===== src/rtl/fetch_pkg.sv =====
// Shared constants and state encoding for the instruction-fetch front end.
package fetch_pkg;

   localparam logic [31:0] NOP_INSTR = 32'h0000_0000;
   localparam logic [31:0] PC_INCR   = 32'd4;

   typedef enum logic {
      SEQ   = 1'b0,
      DSLOT = 1'b1
   } fetch_state_e;

endpackage


===== src/rtl/fetch_pc_pair.sv =====
// PC/nPC register pair with +4 increment and taken-branch redirect mux.
// A redirect is only accepted when both load enables are high; otherwise the
// enables act independently and the hazard unit re-presents the branch.
module fetch_pc_pair #(
   parameter logic [31:0] RESET_PC = 32'h0000_0000
) (
   input  logic        clk,
   input  logic        rst,
   input  logic        i_pc_le,
   input  logic        i_npc_le,
   input  logic        i_branch_taken,
   input  logic [31:0] i_target_addr,
   output logic [31:0] o_pc,
   output logic [31:0] o_npc,
   output logic        o_redirect
);
   import fetch_pkg::*;

   logic [31:0] r_pc;
   logic [31:0] r_npc;
   logic [31:0] w_pc_nxt;
   logic [31:0] w_npc_nxt;
   logic        w_redirect;

   assign w_redirect = i_branch_taken & i_pc_le & i_npc_le;

   // Next PC/nPC: redirect overrides the sequential step; addition wraps mod 2^32.
   always_comb begin
      w_pc_nxt  = r_pc;
      w_npc_nxt = r_npc;
      if (w_redirect) begin
         w_pc_nxt  = i_target_addr;
         w_npc_nxt = i_target_addr + PC_INCR;
      end else begin
         if (i_pc_le)  w_pc_nxt  = r_npc;
         if (i_npc_le) w_npc_nxt = r_npc + PC_INCR;
      end
   end

   // PC/nPC state registers.
   always_ff @(posedge clk or posedge rst) begin
      if (rst) begin
         r_pc  <= RESET_PC;
         r_npc <= RESET_PC + PC_INCR;
      end else begin
         r_pc  <= w_pc_nxt;
         r_npc <= w_npc_nxt;
      end
   end

   assign o_pc       = r_pc;
   assign o_npc      = r_npc;
   assign o_redirect = w_redirect;

endmodule


===== src/rtl/fetch_unit.sv =====
// Instruction-fetch front end: PC/nPC pair, IF/ID register, delay-slot FSM
// and fetch counter. Define BRANCH_LIKELY_EN to squash the delay slot of an
// untaken branch-likely (annul) into a NOP; otherwise annul is ignored.
module fetch_unit #(
   parameter int          ADDR_W   = 9,
   parameter logic [31:0] RESET_PC = 32'h0000_0000
) (
   input  logic              clk,
   input  logic              reset,
   input  logic              pc_le,
   input  logic              npc_le,
   input  logic              if_id_le,
   input  logic              branch_taken,
   input  logic [31:0]       target_addr,
   input  logic              annul,
   output logic [ADDR_W-1:0] imem_addr,
   input  logic [31:0]       imem_data,
   output logic [31:0]       pc_out,
   output logic [31:0]       npc_out,
   output logic [31:0]       instruction_reg,
   output logic [31:0]       if_id_pc,
   output logic              in_delay_slot,
   output logic [31:0]       fetch_count
);
   import fetch_pkg::*;

   logic [31:0]  w_pc;
   logic [31:0]  w_npc;
   logic         w_redirect;
   logic         w_squash;
   fetch_state_e r_state;
   fetch_state_e w_state_nxt;
   logic [31:0]  r_instr;
   logic [31:0]  r_if_id_pc;
   logic [31:0]  r_fetch_count;

   fetch_pc_pair #(
      .RESET_PC (RESET_PC)
   ) u_pc_pair (
      .clk            (clk),
      .rst            (reset),
      .i_pc_le        (pc_le),
      .i_npc_le       (npc_le),
      .i_branch_taken (branch_taken),
      .i_target_addr  (target_addr),
      .o_pc           (w_pc),
      .o_npc          (w_npc),
      .o_redirect     (w_redirect)
   );

`ifdef BRANCH_LIKELY_EN
   // Untaken branch-likely: the delay-slot word is replaced by a NOP.
   assign w_squash = annul & ~branch_taken;
`else
   logic w_unused_annul;
   assign w_unused_annul = annul;
   assign w_squash       = 1'b0;
`endif

   // Delay-slot tracking: only advances on cycles that load IF/ID. A squash
   // implies no redirect, so it naturally lands in SEQ.
   always_comb begin
      w_state_nxt = r_state;
      case (r_state)
         SEQ:     if (if_id_le && w_redirect)  w_state_nxt = DSLOT;
         DSLOT:   if (if_id_le && !w_redirect) w_state_nxt = SEQ;
         default: w_state_nxt = SEQ;
      endcase
   end

   // FSM state register.
   always_ff @(posedge clk or posedge reset) begin
      if (reset) r_state <= SEQ;
      else       r_state <= w_state_nxt;
   end

   // IF/ID pipeline register: captures the word fetched at the current PC.
   always_ff @(posedge clk or posedge reset) begin
      if (reset) begin
         r_instr    <= NOP_INSTR;
         r_if_id_pc <= 32'h0;
      end else if (if_id_le) begin
         r_instr    <= w_squash ? NOP_INSTR : imem_data;
         r_if_id_pc <= w_pc;
      end
   end

   // Count of IF/ID loads, annulled loads included; wraps naturally.
   always_ff @(posedge clk or posedge reset) begin
      if (reset)         r_fetch_count <= 32'h0;
      else if (if_id_le) r_fetch_count <= r_fetch_count + 32'd1;
   end

   assign imem_addr       = w_pc[ADDR_W-1:0];
   assign pc_out          = w_pc;
   assign npc_out         = w_npc;
   assign instruction_reg = r_instr;
   assign if_id_pc        = r_if_id_pc;
   assign in_delay_slot   = (r_state == DSLOT);
   assign fetch_count     = r_fetch_count;

endmodule


===== config.mk =====
export PLATFORM = asap7
export DESIGN_NAME = fetch_unit
export DESIGN_NICKNAME = d
export VERILOG_FILES = /design/src/rtl/fetch_pkg.sv /design/src/rtl/fetch_pc_pair.sv /design/src/rtl/fetch_unit.sv
export SDC_FILE = /design/constraint.sdc
export NUM_CORES = 1
export LEC_CHECK = 0
export ABC_AREA = 1
export BUFFER_PORTS_ARGS = -buffer_cell BUFx2_ASAP7_75t_R
export CELL_PAD_IN_SITES_DETAIL_PLACEMENT = 1
export CELL_PAD_IN_SITES_GLOBAL_PLACEMENT = 1
export CORE_UTILIZATION = 35
export CORNER = BC
export DETAILED_ROUTE_END_ITERATION = 10
export HOLD_SLACK_MARGIN = 12.0
export PLACE_DENSITY_LB_ADDON = 0.1
export SLEW_MARGIN = 20
export SYNTH_ARGS = -nofsm -noshare
export SYNTH_HDL_FRONTEND = slang
export SYNTH_SLANG_ARGS = --single-unit

===== constraint.sdc =====
# times in ps, capacitances in fF
create_clock -name clk -period 579 [get_ports clk]
set_clock_uncertainty 10 [all_clocks]
set_input_delay 28.95 -clock clk [delete_from_list [all_inputs] [get_ports clk]]
set_output_delay 28.95 -clock clk [all_outputs]
set_load 2 [all_outputs]

==> Yosys cells after proc, flatten, opt, wreduce, memory -nomap -nowiden <==
Cells that the tools add are included.
{ "word_totals": {"reg_bits": 161, "latch_bits": 0, "mem_bits_rw": 0, "mem_bits_ro": 0, "input_bits": 71, "output_inout_bits": 170, "elab_cells": 24, "mem_count": 0} }
{ "classes": {"n_addsub": 3, "mul": 0, "div_mod_pow": 0, "n_lt_le_gt_ge": 0, "n_eq_ne": 0, "n_shift": 0, "mux": 7, "bitwise_logic": 3, "n_reduce_logical": 5} }
{ "ops": {"columns": ["operator", "count"], "rows": [
  ["two-way mux 32 bit", 4],
  ["adder 32 x 3 -> 32 bit, second input constant", 2],
  ["adder 32 x 1 -> 32 bit, second input constant", 1],
  ["nonzero test 2 bit", 2],
  ["AND 1 bit", 2],
  ["logical AND 1 bit", 2],
  ["two-way mux 1 bit", 2],
  ["case mux 1 bit (2 select lines)", 1],
  ["logical NOT 1 bit", 1],
  ["inverter 1 bit", 1]
]} }

==> Longest topological paths before layout <==
Gate-level depths: netlist of the first run.
{ "logic_depth": {"word_depth": 6, "mapped_depth": 14, "mapped_depth_nobuf": 11} }

==> By module <==
A second synthesis of the first run with hierarchy kept.
{ "unflattened": {"cells_unflattened": 1105, "hier_area_um2": 145.086} }
{ "by_module_without_submodules": {"columns": ["module", "n_inst", "cells_each", "area_per_inst_um2", "seq_area_each_um2"], "rows": [
  ["fetch_unit", 1, 525, 72.827, 36.771],
  ["fetch_pc_pair", 1, 580, 72.258, 24.261]
]} }

==> Worst setup path after synthesis of the first run <==
No wires, ideal clock.
{ "synth_path": {"path_kind": "input to register", "start": "in pc_le", "end": "reg u_pc_pair.r_npc[15] (netlist: u_pc_pair.o_npc[15])", "setup_time_ps": 14.7, "t_arrival_ps": 208.0, "t_required_ps": 554.3, "slack_ps": 346.4, "cell_stages": 12, "n_path_buf": 3, "cell_sequence": "BUFx6f > INVx4 > BUFx12f > BUFx6f > OAI21x1 > OAI21x1 > NAND2x1 > NOR2x1 > NAND2x1 > NOR2x1 > XOR2x2 > AO21x2"} }
{ "synth_via": {"elab_chain_len": 3, "word_cells_on_any_way": 4, "cone_classes": "mux: 1; bitwise: 2; reduce/logical: 1"} }
{ "synth_lines": {"columns": ["item", "line_no", "source"], "rows": [
  ["from (decl)", "fetch_unit.sv:10", "input logic pc_le,"],
  ["AND 1 bit * (2 in series)", "fetch_pc_pair.sv:25", "assign w_redirect = i_branch_taken & i_pc_le & i_npc_le;"],
  ["two-way mux 32 bit / nonzero test 2 bit (equally long branches)", null, null],
  ["to (signal assigned)", "fetch_pc_pair.sv:44", "r_npc <= RESET_PC + PC_INCR;"],
  ["to (signal assigned)", "fetch_pc_pair.sv:47", "r_npc <= w_npc_nxt;"],
  ["to (decl)", "fetch_pc_pair.sv:20", "logic [31:0] r_npc;"]
]} }
Mark *: on every way between the ends. The rest lies on a longest branch, timed or not.
A chain may end at the register's enable or synchronous reset.

==> Worst setup path after layout of the first run <==
{ "layout_path": {"start": "in pc_le", "end": "reg u_pc_pair.r_npc[27] (netlist: u_pc_pair.o_npc[27])"} }
Same word-level chain as after synthesis.

==> reports/metrics.cfg, run 1 <==
[placement]
dpl.hpwl_um = 2550
port_buffers = 239
gp_congestion = 0.538

[cts]
clk_latency_ps = 66
htree_levels = 4
root_buffer = BUFx4
clock_path_buffers = 2
clk_pin_slew_ps = 13
clock-sinks = 161
cts_tree = built
cts_resized = 0
cts_setup_buffers = 0
cts_buffers = 17

[detailed_routing]
drtIter0Drc = 146
drc = 0
dr_wl_m3_um = 1880
vias_per_cell = 6.00
via_count = 11186
wl_m4_um = 281
top_layer = M5
wirelength_um = 3800
antenna_left = 0
drt-m2-wl_um = 1520
firstDrtPassIters = 4
wl_per_cell_um = 2.04

[grt]
grt_first_pass_wirelength_um = 6010
grt_pass1_vias = 11044
grt_usage_pct = 9.94
overflow = 0
grt_max_degree = 108

[floorplanning]
dieWidth_um = 21.9
num_rows = 73
core_area_um2 = 391
die-area_um2 = 479
start_util_pct = 35.5
pin_count = 241
dieHeight_um = 21.9

[critical_path]
startpoint_type = input port
worstSetupPathType = in -> reg
crit_path_end_kind = flip-flop
crit_required_ps = 616
r2r_start = fetch_count[1]$_DFFE_PP0P_
worstPathMaxFanout = 31
crit_path_frequent_cell = NAND2x1
worstSetupStartpoint = pc_le
cp_slowest_cell = NAND3x2
worst_path_largest_cell_delay_ps = 80
arrival_ps = 359
crit_path_cell_trace = BUFx2 > BUFx2 > NAND3x2 > BUFx3 > OAI21x1 > NAND2x1 > INVx1 > NAND2x1 > NOR2x1 > NAND2x1 > OR2x2 > NAND2x1 > AOI21x1

[timing]
finalHoldViolCount = 0
slew_violations = 0
fmax_mhz = 3110
final.min_clock_period_ps = 322
relSlewSlack_pct = 17.7
period_share_pct = 55.6
setup_tns_ps = 0
setup_viol = 0
rsz0062_at_grt = false
tightest_slew_ps = 263

[power]
ir_worst_vdd_uv = 2530
powerDensity_nw_per_um2 = 7330
p_leak_nw = 89.6
total_power_mw = 1.39

[synth]
synth.avg_cell_area_um2 = 0.134
yosysSeqAreaShare_pct = 44.0
synthTopCellsByArea = DFFASRHQNx1 (44%), NOR2x1 (11%), OAI21x1 (9.2%)
yosysWarnings = 1
synth_area_um2 = 139
synth_top_area_cell = DFFASRHQNx1
yosysUniqueCellTypes = 35
synth_cells = 1037
synth_top_area_share_pct = 44.0
synth-seq-cells = 161

[finish]
mostFrequentLayoutCell = BUFx2
nFillCells = 2899
n_antenna_cell = 0
num-nets-final = 1776
drive_gt1_share_pct = 37.8
area_growth_pct = 36.8
final_cell_mix = BUFx2 (537), INVx1 (206), NOR2x1 (171), DFFASRHQNx1 (161), TIEHIx1 (161)

[flow_run]
cap_violations = 0

[min_path]
hold_path_class = in -> async

[run_status]
outcome = complete, no violations

==> worst max-delay path, delay by kind of cell <==
| kind | cells | cell delay, ps |
|---|---|---|
| simple gates | 7 | 165 |
| buf+inv | 4 | 115 |
| compound gates | 2 | 32 |
==> worst paths after layout <==
| kind | endpoint | slack (ps) | cells past startpoint |
|---|---|---|---|
| min in group clk | u_pc_pair.o_pc[21]$_DFFE_PP0P_ | 16 | 6 |
| setup reg to reg | fetch_count[29]$_DFFE_PP0P_ | 331 | 6 |
| setup / recovery | u_pc_pair.o_npc[27]$_DFFE_PP0P_ | 257 | 13 |
| max in group asynchronous | u_pc_pair.o_pc[25]$_DFFE_PP0P_ | 439 | 5 |
| hold / removal | instruction_reg[13]$_DFFE_PP0P_ | 13 | 4 |
| hold reg to reg | fetch_count[26]$_DFFE_PP0P_ | 35 | 1 |
==> cells in the mapped netlist, drive strengths merged <==
cell type and number:
INV 208, AND3 17, OA211 1, AOI21 16, NOR2 179, OR5 1
NAND2 86, AND5 2, DFFASRHQN 161, NOR3 4, OR2 4, XNOR2 1
OAI22 1, BUF 54, TIEHI 1, AO22 1, OR4 5, NAND3 11
XOR2 40, AO21 113, OA21 4, AND2 12, AND4 6, OAI21 109
==> logic make-up (layout without fill, tap and decap cells) <==
kind of cell	Yosys count	after routing	synth area share, %
AOI/OAI and AO/OA	245	245	18.2
xor gates and xnor gates	41	41	4.84
other	1	161	0.0316
buffers and inverters	262	783	10.4
DFF	161	161	44.0
and+or+nand+nor	327	327	22.4
==> routing by layer <==
layer	track usage (%)	vias to the layer above
M1	-	4330
M2	22.7	6204
M3	20.1	510
M4	3.31	142
M5	2.54	0
M6	0	0
M7	0	-
==> layout make-up <==
cell class / count / area, µm² / share of cell area, %
timing repair buffer: 543 / 39.8 / 21.0
sequential: 161 / 61.0 / 32.2
tap: 146 / 4.26 / 2.25
clock inverter: 7 / 0.554 / 0.292
inverter: 208 / 9.17 / 4.84
clock buffer: 25 / 4.68 / 2.47
tie: 161 / 7.04 / 3.71
multi-input combinational: 613 / 63.0 / 33.2
==> report_power, final <==
group          total (mW)  switching, mW  internal [mW]
clock network       0.396          0.167          0.229
registers           0.474         0.0511          0.423
logic               0.520          0.288          0.232
total                1.39          0.506          0.883
==> metrics by stage <==
| step | cell area, µm² | std cells | util [%] | hold WS, ps | setup WS [ps] |
|---|---|---|---|---|---|
| finish | 190 | 1864 | 48.5 | 13.3 | 257 |
| global placement | 163 | 1535 | 41.6 | 33.1 | 206 |
| detailed placement | 163 | 1535 | 41.6 | 33.1 | 203 |
| CTS | 190 | 1864 | 48.5 | 12.0 | 256 |
| floorplan | 146 | 1197 | - | 21.3 | 122 |
| global route | 190 | 1864 | 48.5 | 12.4 | 243 |
==> repair_timing <==
action                                 in CTS  in global routing
hold buffers                              297                  0
endpoints found under the hold margin     184                  0
setup endpoints to repair                   0                  0
(Power assumes the default switching activity.)
==> inputs of run 2 (changes only) <==
clock period = 275 ps   (was 579 ps; I/O delays follow)
==> run 2 against run 1 <==
Against the previous run: final area rose by 5.9%; cell count rose by 7.6%; worst hold slack got worse by 0.97 ps; via count rose by 6.5%; sequential share of layout area fell by 1.8 points; utilization rose by 2.9 points; first-iteration DRC count rose by 31%; sequential power rose by 110%; die area did not move; non-clock buffer count rose by 142; setup slack got worse by 250 ps; routed wire length rose by 7.8%; largest cell class unchanged; largest power group unchanged.
==> reports/metrics.cfg, run 2 (synthesized netlist as in run 1, its figures left out) <==
[timing]
slew_violations = 0
final.min_clock_period_ps = 264
setup_tns_ps = 0
relSlewSlack_pct = 35.1
rsz0062_at_grt = false
fmax_mhz = 3790
finalHoldViolCount = 0
period_share_pct = 95.9
hold_ws_ps = 12.3
setup_viol = 0
tightest_slew_ps = 208

[detailed_routing]
wirelength_um = 4100
firstDrtPassIters = 3
via_count = 11918
vias_per_cell = 5.94
drc = 0
wl_per_cell_um = 2.04
antenna_left = 0
drtIter0Drc = 191

[finish]
drive_gt1_share_pct = 42.5
nFillCells = 3001
mostFrequentLayoutCell = BUFx2
instances_no_fill = 2006
n_antenna_cell = 0
final_cell_area_um2 = 201
area_growth_pct = 44.9
final_cell_mix = BUFx2 (661), INVx1 (206), NOR2x1 (171), DFFASRHQNx1 (161), TIEHIx1 (161)
num-nets-final = 1918

[critical_path]
crit_required_ps = 315
crit_path_end_kind = flip-flop
startpoint_type = flip-flop
worstSetupPathType = reg -> reg
path_depth = 12
r2r_cells = 12
cp.buffers_inverters = 3
crit_family = simple AND/OR/NAND/NOR gates
worst_path_largest_cell_delay_ps = 51
arrival_ps = 304
crit_path_frequent_cell = BUFx2
crit_path_cell_trace = OAI21x1 > OAI21x1 > BUFx2 > NOR2x2 > NAND2x2 > NOR2x2 > NAND2x2 > OR2x2 > NAND2x1 > BUFx2 > AOI21x1 > BUFx2
cp_slowest_cell = DFFASRHQNx1
worstPathMaxFanout = 6

[min_path]
hold_depth = 5
hold_path_class = in -> reg

[cts]
clk_pin_slew_ps = 16
cts_buffers = 17
cts_tree = built
cts_resized = 0
clock_path_buffers = 2
htree_levels = 4
clock-sinks = 161
root_buffer = BUFx4
clk_latency_ps = 65

[grt]
grt_max_degree = 109
grt_usage_pct = 9.58
grt_first_pass_wirelength_um = 5870
grt_pass1_vias = 11169
overflow = 0

[floorplanning]
dieWidth_um = 21.9
num_rows = 73
start_util_pct = 35.5
core_area_um2 = 391
pin_count = 241
die-area_um2 = 479
dieHeight_um = 21.9

[power]
p_leak_nw = 97.8
powerDensity_nw_per_um2 = 15000
ir_worst_vdd_uv = 4120

[placement]
port_buffers = 239
placed_area_um2 = 165
dpl.hpwl_um = 2610
dp.cells = 1552
gp_congestion = 0.545

[run_status]
outcome = complete, no violations

[flow_run]
cap_violations = 0

-- run 2: what timing repair did --
item                                   in CTS  in global routing
setup endpoints to repair                   0                  1
setup buffers                               0                  2
hold buffers                              318                101
endpoints found under the hold margin     181                 37
-- run 2: worst paths after layout --
path	to	slack (ps)	start
hold / removal	in_delay_slot$_DFF_PP0_	12	branch_taken
min in group asynchronous	u_pc_pair.o_npc[2]$_DFFE_PP1P_	18	reset
setup reg to reg	u_pc_pair.o_npc[26]$_DFFE_PP0P_	11	u_pc_pair.o_npc[2]$_DFFE_PP1P_
max in group asynchronous	u_pc_pair.o_npc[16]$_DFFE_PP0P_	125	reset
setup / recovery	u_pc_pair.o_npc[26]$_DFFE_PP0P_	11	u_pc_pair.o_npc[2]$_DFFE_PP1P_
hold reg to reg	if_id_pc[20]$_DFFE_PP0P_	38	u_pc_pair.o_pc[20]$_DFFE_PP0P_
-- run 2: worst register-to-register path, stage by stage (launching register included) --
cell and delay, ps:
DFFASRHQNx1 51, OAI21x1 14, OAI21x1 7, BUFx2 21, NOR2x2 20, NAND2x2 19, NOR2x2 23, NAND2x2 20
OR2x2 19, NAND2x1 6, BUFx2 14, AOI21x1 8, BUFx2 16
-- run 2: metal layers --
layer	vias to the layer above	routed length, µm	track usage (%)
M5	0	129	2.66
M7	-	0	0
M1	4612	-	-
M4	145	301	2.21
M3	565	2090	19.8
M6	0	0	0
M2	6596	1570	22.1
-- run 2: per-stage QoR --
step	power [mW]	util [%]	setup slack, ps
after floorplan	1.73	-	39.5
after global placement	2.00	42.2	17.1
after detailed placement	2.00	42.2	16.5
after CTS	2.99	49.4	11.4
after global routing	3.12	51.4	0.624
final	3.01	51.4	11.2
-- run 2: area by class of cell --
cell class | instances | area (µm²) | share of cell area [%]
tie | 161 | 7.04 | 3.51
timing repair buffer | 685 | 51.2 | 25.5
tap | 146 | 4.26 | 2.12
inverter | 208 | 9.17 | 4.57
multi-input combinational | 613 | 63.0 | 31.4
clock inverter | 7 | 0.569 | 0.283
sequential | 161 | 61.0 | 30.4
clock buffer | 25 | 4.48 | 2.23
-- run 2: where the power goes --
part | total, mW | switching, mW | internal (mW)
sequential | 1.00 | 0.110 | 0.891
clock | 0.808 | 0.351 | 0.458
combinational | 1.20 | 0.639 | 0.559
total | 3.01 | 1.10 | 1.91
==> inputs of run 3 (changes only) <==
CTS_BUF_LIST = BUFx8_ASAP7_75t_R   (was not set)
==> run 3 against run 2 <==
Against the previous run: critical path depth grew 4; largest power group unchanged; utilization decreased by 2.6 points; non-clock buffer count shrank 127; die area unchanged; via count is 6.0% lower; worst hold slack improved by 4.0 ps; first-iteration DRC count rose by 13%; routed wire length down 6.6%; sequential share of layout area grew 1.6 points; global-route usage increased by 0.31 points; cell count decreased by 6.3%; final area down 5.1%.
==> reports/metrics.cfg, run 3 (synthesized netlist as in run 1, its figures left out) <==
[cts]
clock-sinks = 161
cts_buffers = 17
cts_tree = built
clk_pin_slew_ps = 14
clock_path_buffers = 2
clk_latency_ps = 50
cts_resized = 0
htree_levels = 4
root_buffer = BUFx8

[finish]
n_antenna_cell = 0
num-nets-final = 1791
seqCellArea_um2 = 61.0
multi_input_area_um2 = 63.0
area_growth_pct = 37.6
drive_gt1_share_pct = 38.1
final_cell_mix = BUFx2 (532), INVx1 (210), NOR2x1 (171), DFFASRHQNx1 (161), TIEHIx1 (161)
mostFrequentLayoutCell = BUFx2
nFillCells = 2880
final_cell_area_um2 = 191
instances_no_fill = 1879

[critical_path]
crit_required_ps = 297
worst_path_largest_cell_delay_ps = 27
crit_path_cell_trace = BUFx2 > BUFx2 > BUFx2 > INVx4 > BUFx3 > OAI21x1 > OAI21x1 > NOR2x1 > NAND2x1 > NOR2x2 > NAND2x2 > OAI21x1 > BUFx2 > NAND2x1 > BUFx2 > AOI21x1
cp_slowest_cell = BUFx3
crit_family = buffers and inverters
arrival_ps = 266
worstPathMaxFanout = 15
crit_path_frequent_cell = BUFx2
cp.buffers_inverters = 7
startpoint_type = input port
worstSetupPathType = in -> reg
crit_path_end_kind = flip-flop

[power]
powerDensity_nw_per_um2 = 14500
total_power_mw = 2.77
ir_worst_vdd_uv = 4050
p_leak_nw = 90.7

[flow_run]
cap_violations = 0

[detailed_routing]
wirelength_um = 3830
drc = 0
wl_per_cell_um = 2.04
vias_per_cell = 5.96
firstDrtPassIters = 4
via_count = 11199
dr_wl_m3_um = 1900
antenna_left = 0
drtIter0Drc = 216
drt-m2-wl_um = 1510
top_layer = M5
wl_m4_um = 275

[timing]
slew_violations = 0
rsz0062_at_grt = false
final.min_clock_period_ps = 244
tightest_slew_ps = 118
relSlewSlack_pct = 63.0
setup_tns_ps = 0
fmax_mhz = 4100
finalHoldViolCount = 0
period_share_pct = 88.7
setup_viol = 0

[grt]
grt_pass1_vias = 11012
grt_first_pass_wirelength_um = 6020
grt_max_degree = 109
overflow = 0
grt_usage_pct = 9.89

[placement]
gp_congestion = 0.545
port_buffers = 239
placed_area_um2 = 165
dp.cells = 1552
dpl.hpwl_um = 2610

[floorplanning]
dieHeight_um = 21.9
die-area_um2 = 479
dieWidth_um = 21.9
core_area_um2 = 391
pin_count = 241
start_util_pct = 35.5
num_rows = 73

[run_status]
outcome = complete, no violations

[min_path]
hold_path_class = in -> reg

-- run 3: cell count changes in the layout (fill, tap and decap cells not counted), sizes merged --
| cell | before | now |
|---|---|---|
| BUF | 710 | 577 |
| INV | 215 | 221 |
-- run 3: per-layer routing --
metal,GRT usage (%),vias up
M1,-,4357
M2,22.6,6177
M3,20.4,529
M4,2.41,136
M5,2.82,0
M6,0,0
M7,0,-
-- run 3: worst paths after layout --
check	from	endpoint	slack [ps]	depth (start not counted)
setup / recovery	pc_le	u_pc_pair.o_npc[19]$_DFFE_PP0P_	31	16
hold / removal	target_addr[21]	u_pc_pair.o_npc[21]$_DFFE_PP0P_	16	7
setup reg to reg	u_pc_pair.o_npc[7]$_DFFE_PP0P_	u_pc_pair.o_npc[19]$_DFFE_PP0P_	33	12
hold reg to reg	u_pc_pair.o_pc[17]$_DFFE_PP0P_	if_id_pc[17]$_DFFE_PP0P_	38	2
max in group asynchronous	reset	instruction_reg[19]$_DFFE_PP0P_	160	7
min in group asynchronous	reset	u_pc_pair.o_pc[30]$_DFFE_PP0P_	23	6
-- run 3: what timing repair did --
item / 4_1_cts / 5_1_grt
setup buffers: 0 / 0
hold buffers: 294 / 0
hold endpoints to repair: 161 / 0
-- run 3: worst reg2reg max path: stages, from the launching register on --
cell and delay [ps]:
DFFASRHQNx1 51, INVx1 17, OAI21x1 12, OAI21x1 13, AND2x2 21, NAND2x1 10
NOR2x2 22, NAND2x2 17, OAI21x1 11, BUFx2 16, NAND2x1 6, BUFx2 14
AOI21x1 8
-- run 3: cell type report --
cell class | instances | area share (%)
well taps | 146 | 2.23
inverters | 208 | 4.81
flip-flops and latches | 161 | 32.0
clock buffers | 19 | 1.74
tie cells | 161 | 3.69
multi-input cells | 613 | 33.1
clock inverters | 13 | 0.451
repair buffers | 558 | 22.0
-- run 3: through the flow --
stage | utilization [%] | hold WS (ps) | worst slack [ps]
global route | 48.8 | 14.1 | 25.3
detailed placement | 42.2 | 17.9 | 16.5
floorplan | - | 6.05 | 39.5
global placement | 42.2 | 17.8 | 17.1
finish | 48.8 | 16.3 | 31.1
CTS | 48.7 | 12.6 | 34.6
-- run 3: report_power, final --
group | leakage, nW | switching, mW | internal (mW)
combinational | 68.8 | 0.613 | 0.492
sequential | 18.5 | 0.109 | 0.890
clock | 3.43 | 0.333 | 0.331
total | 90.7 | 1.05 | 1.71
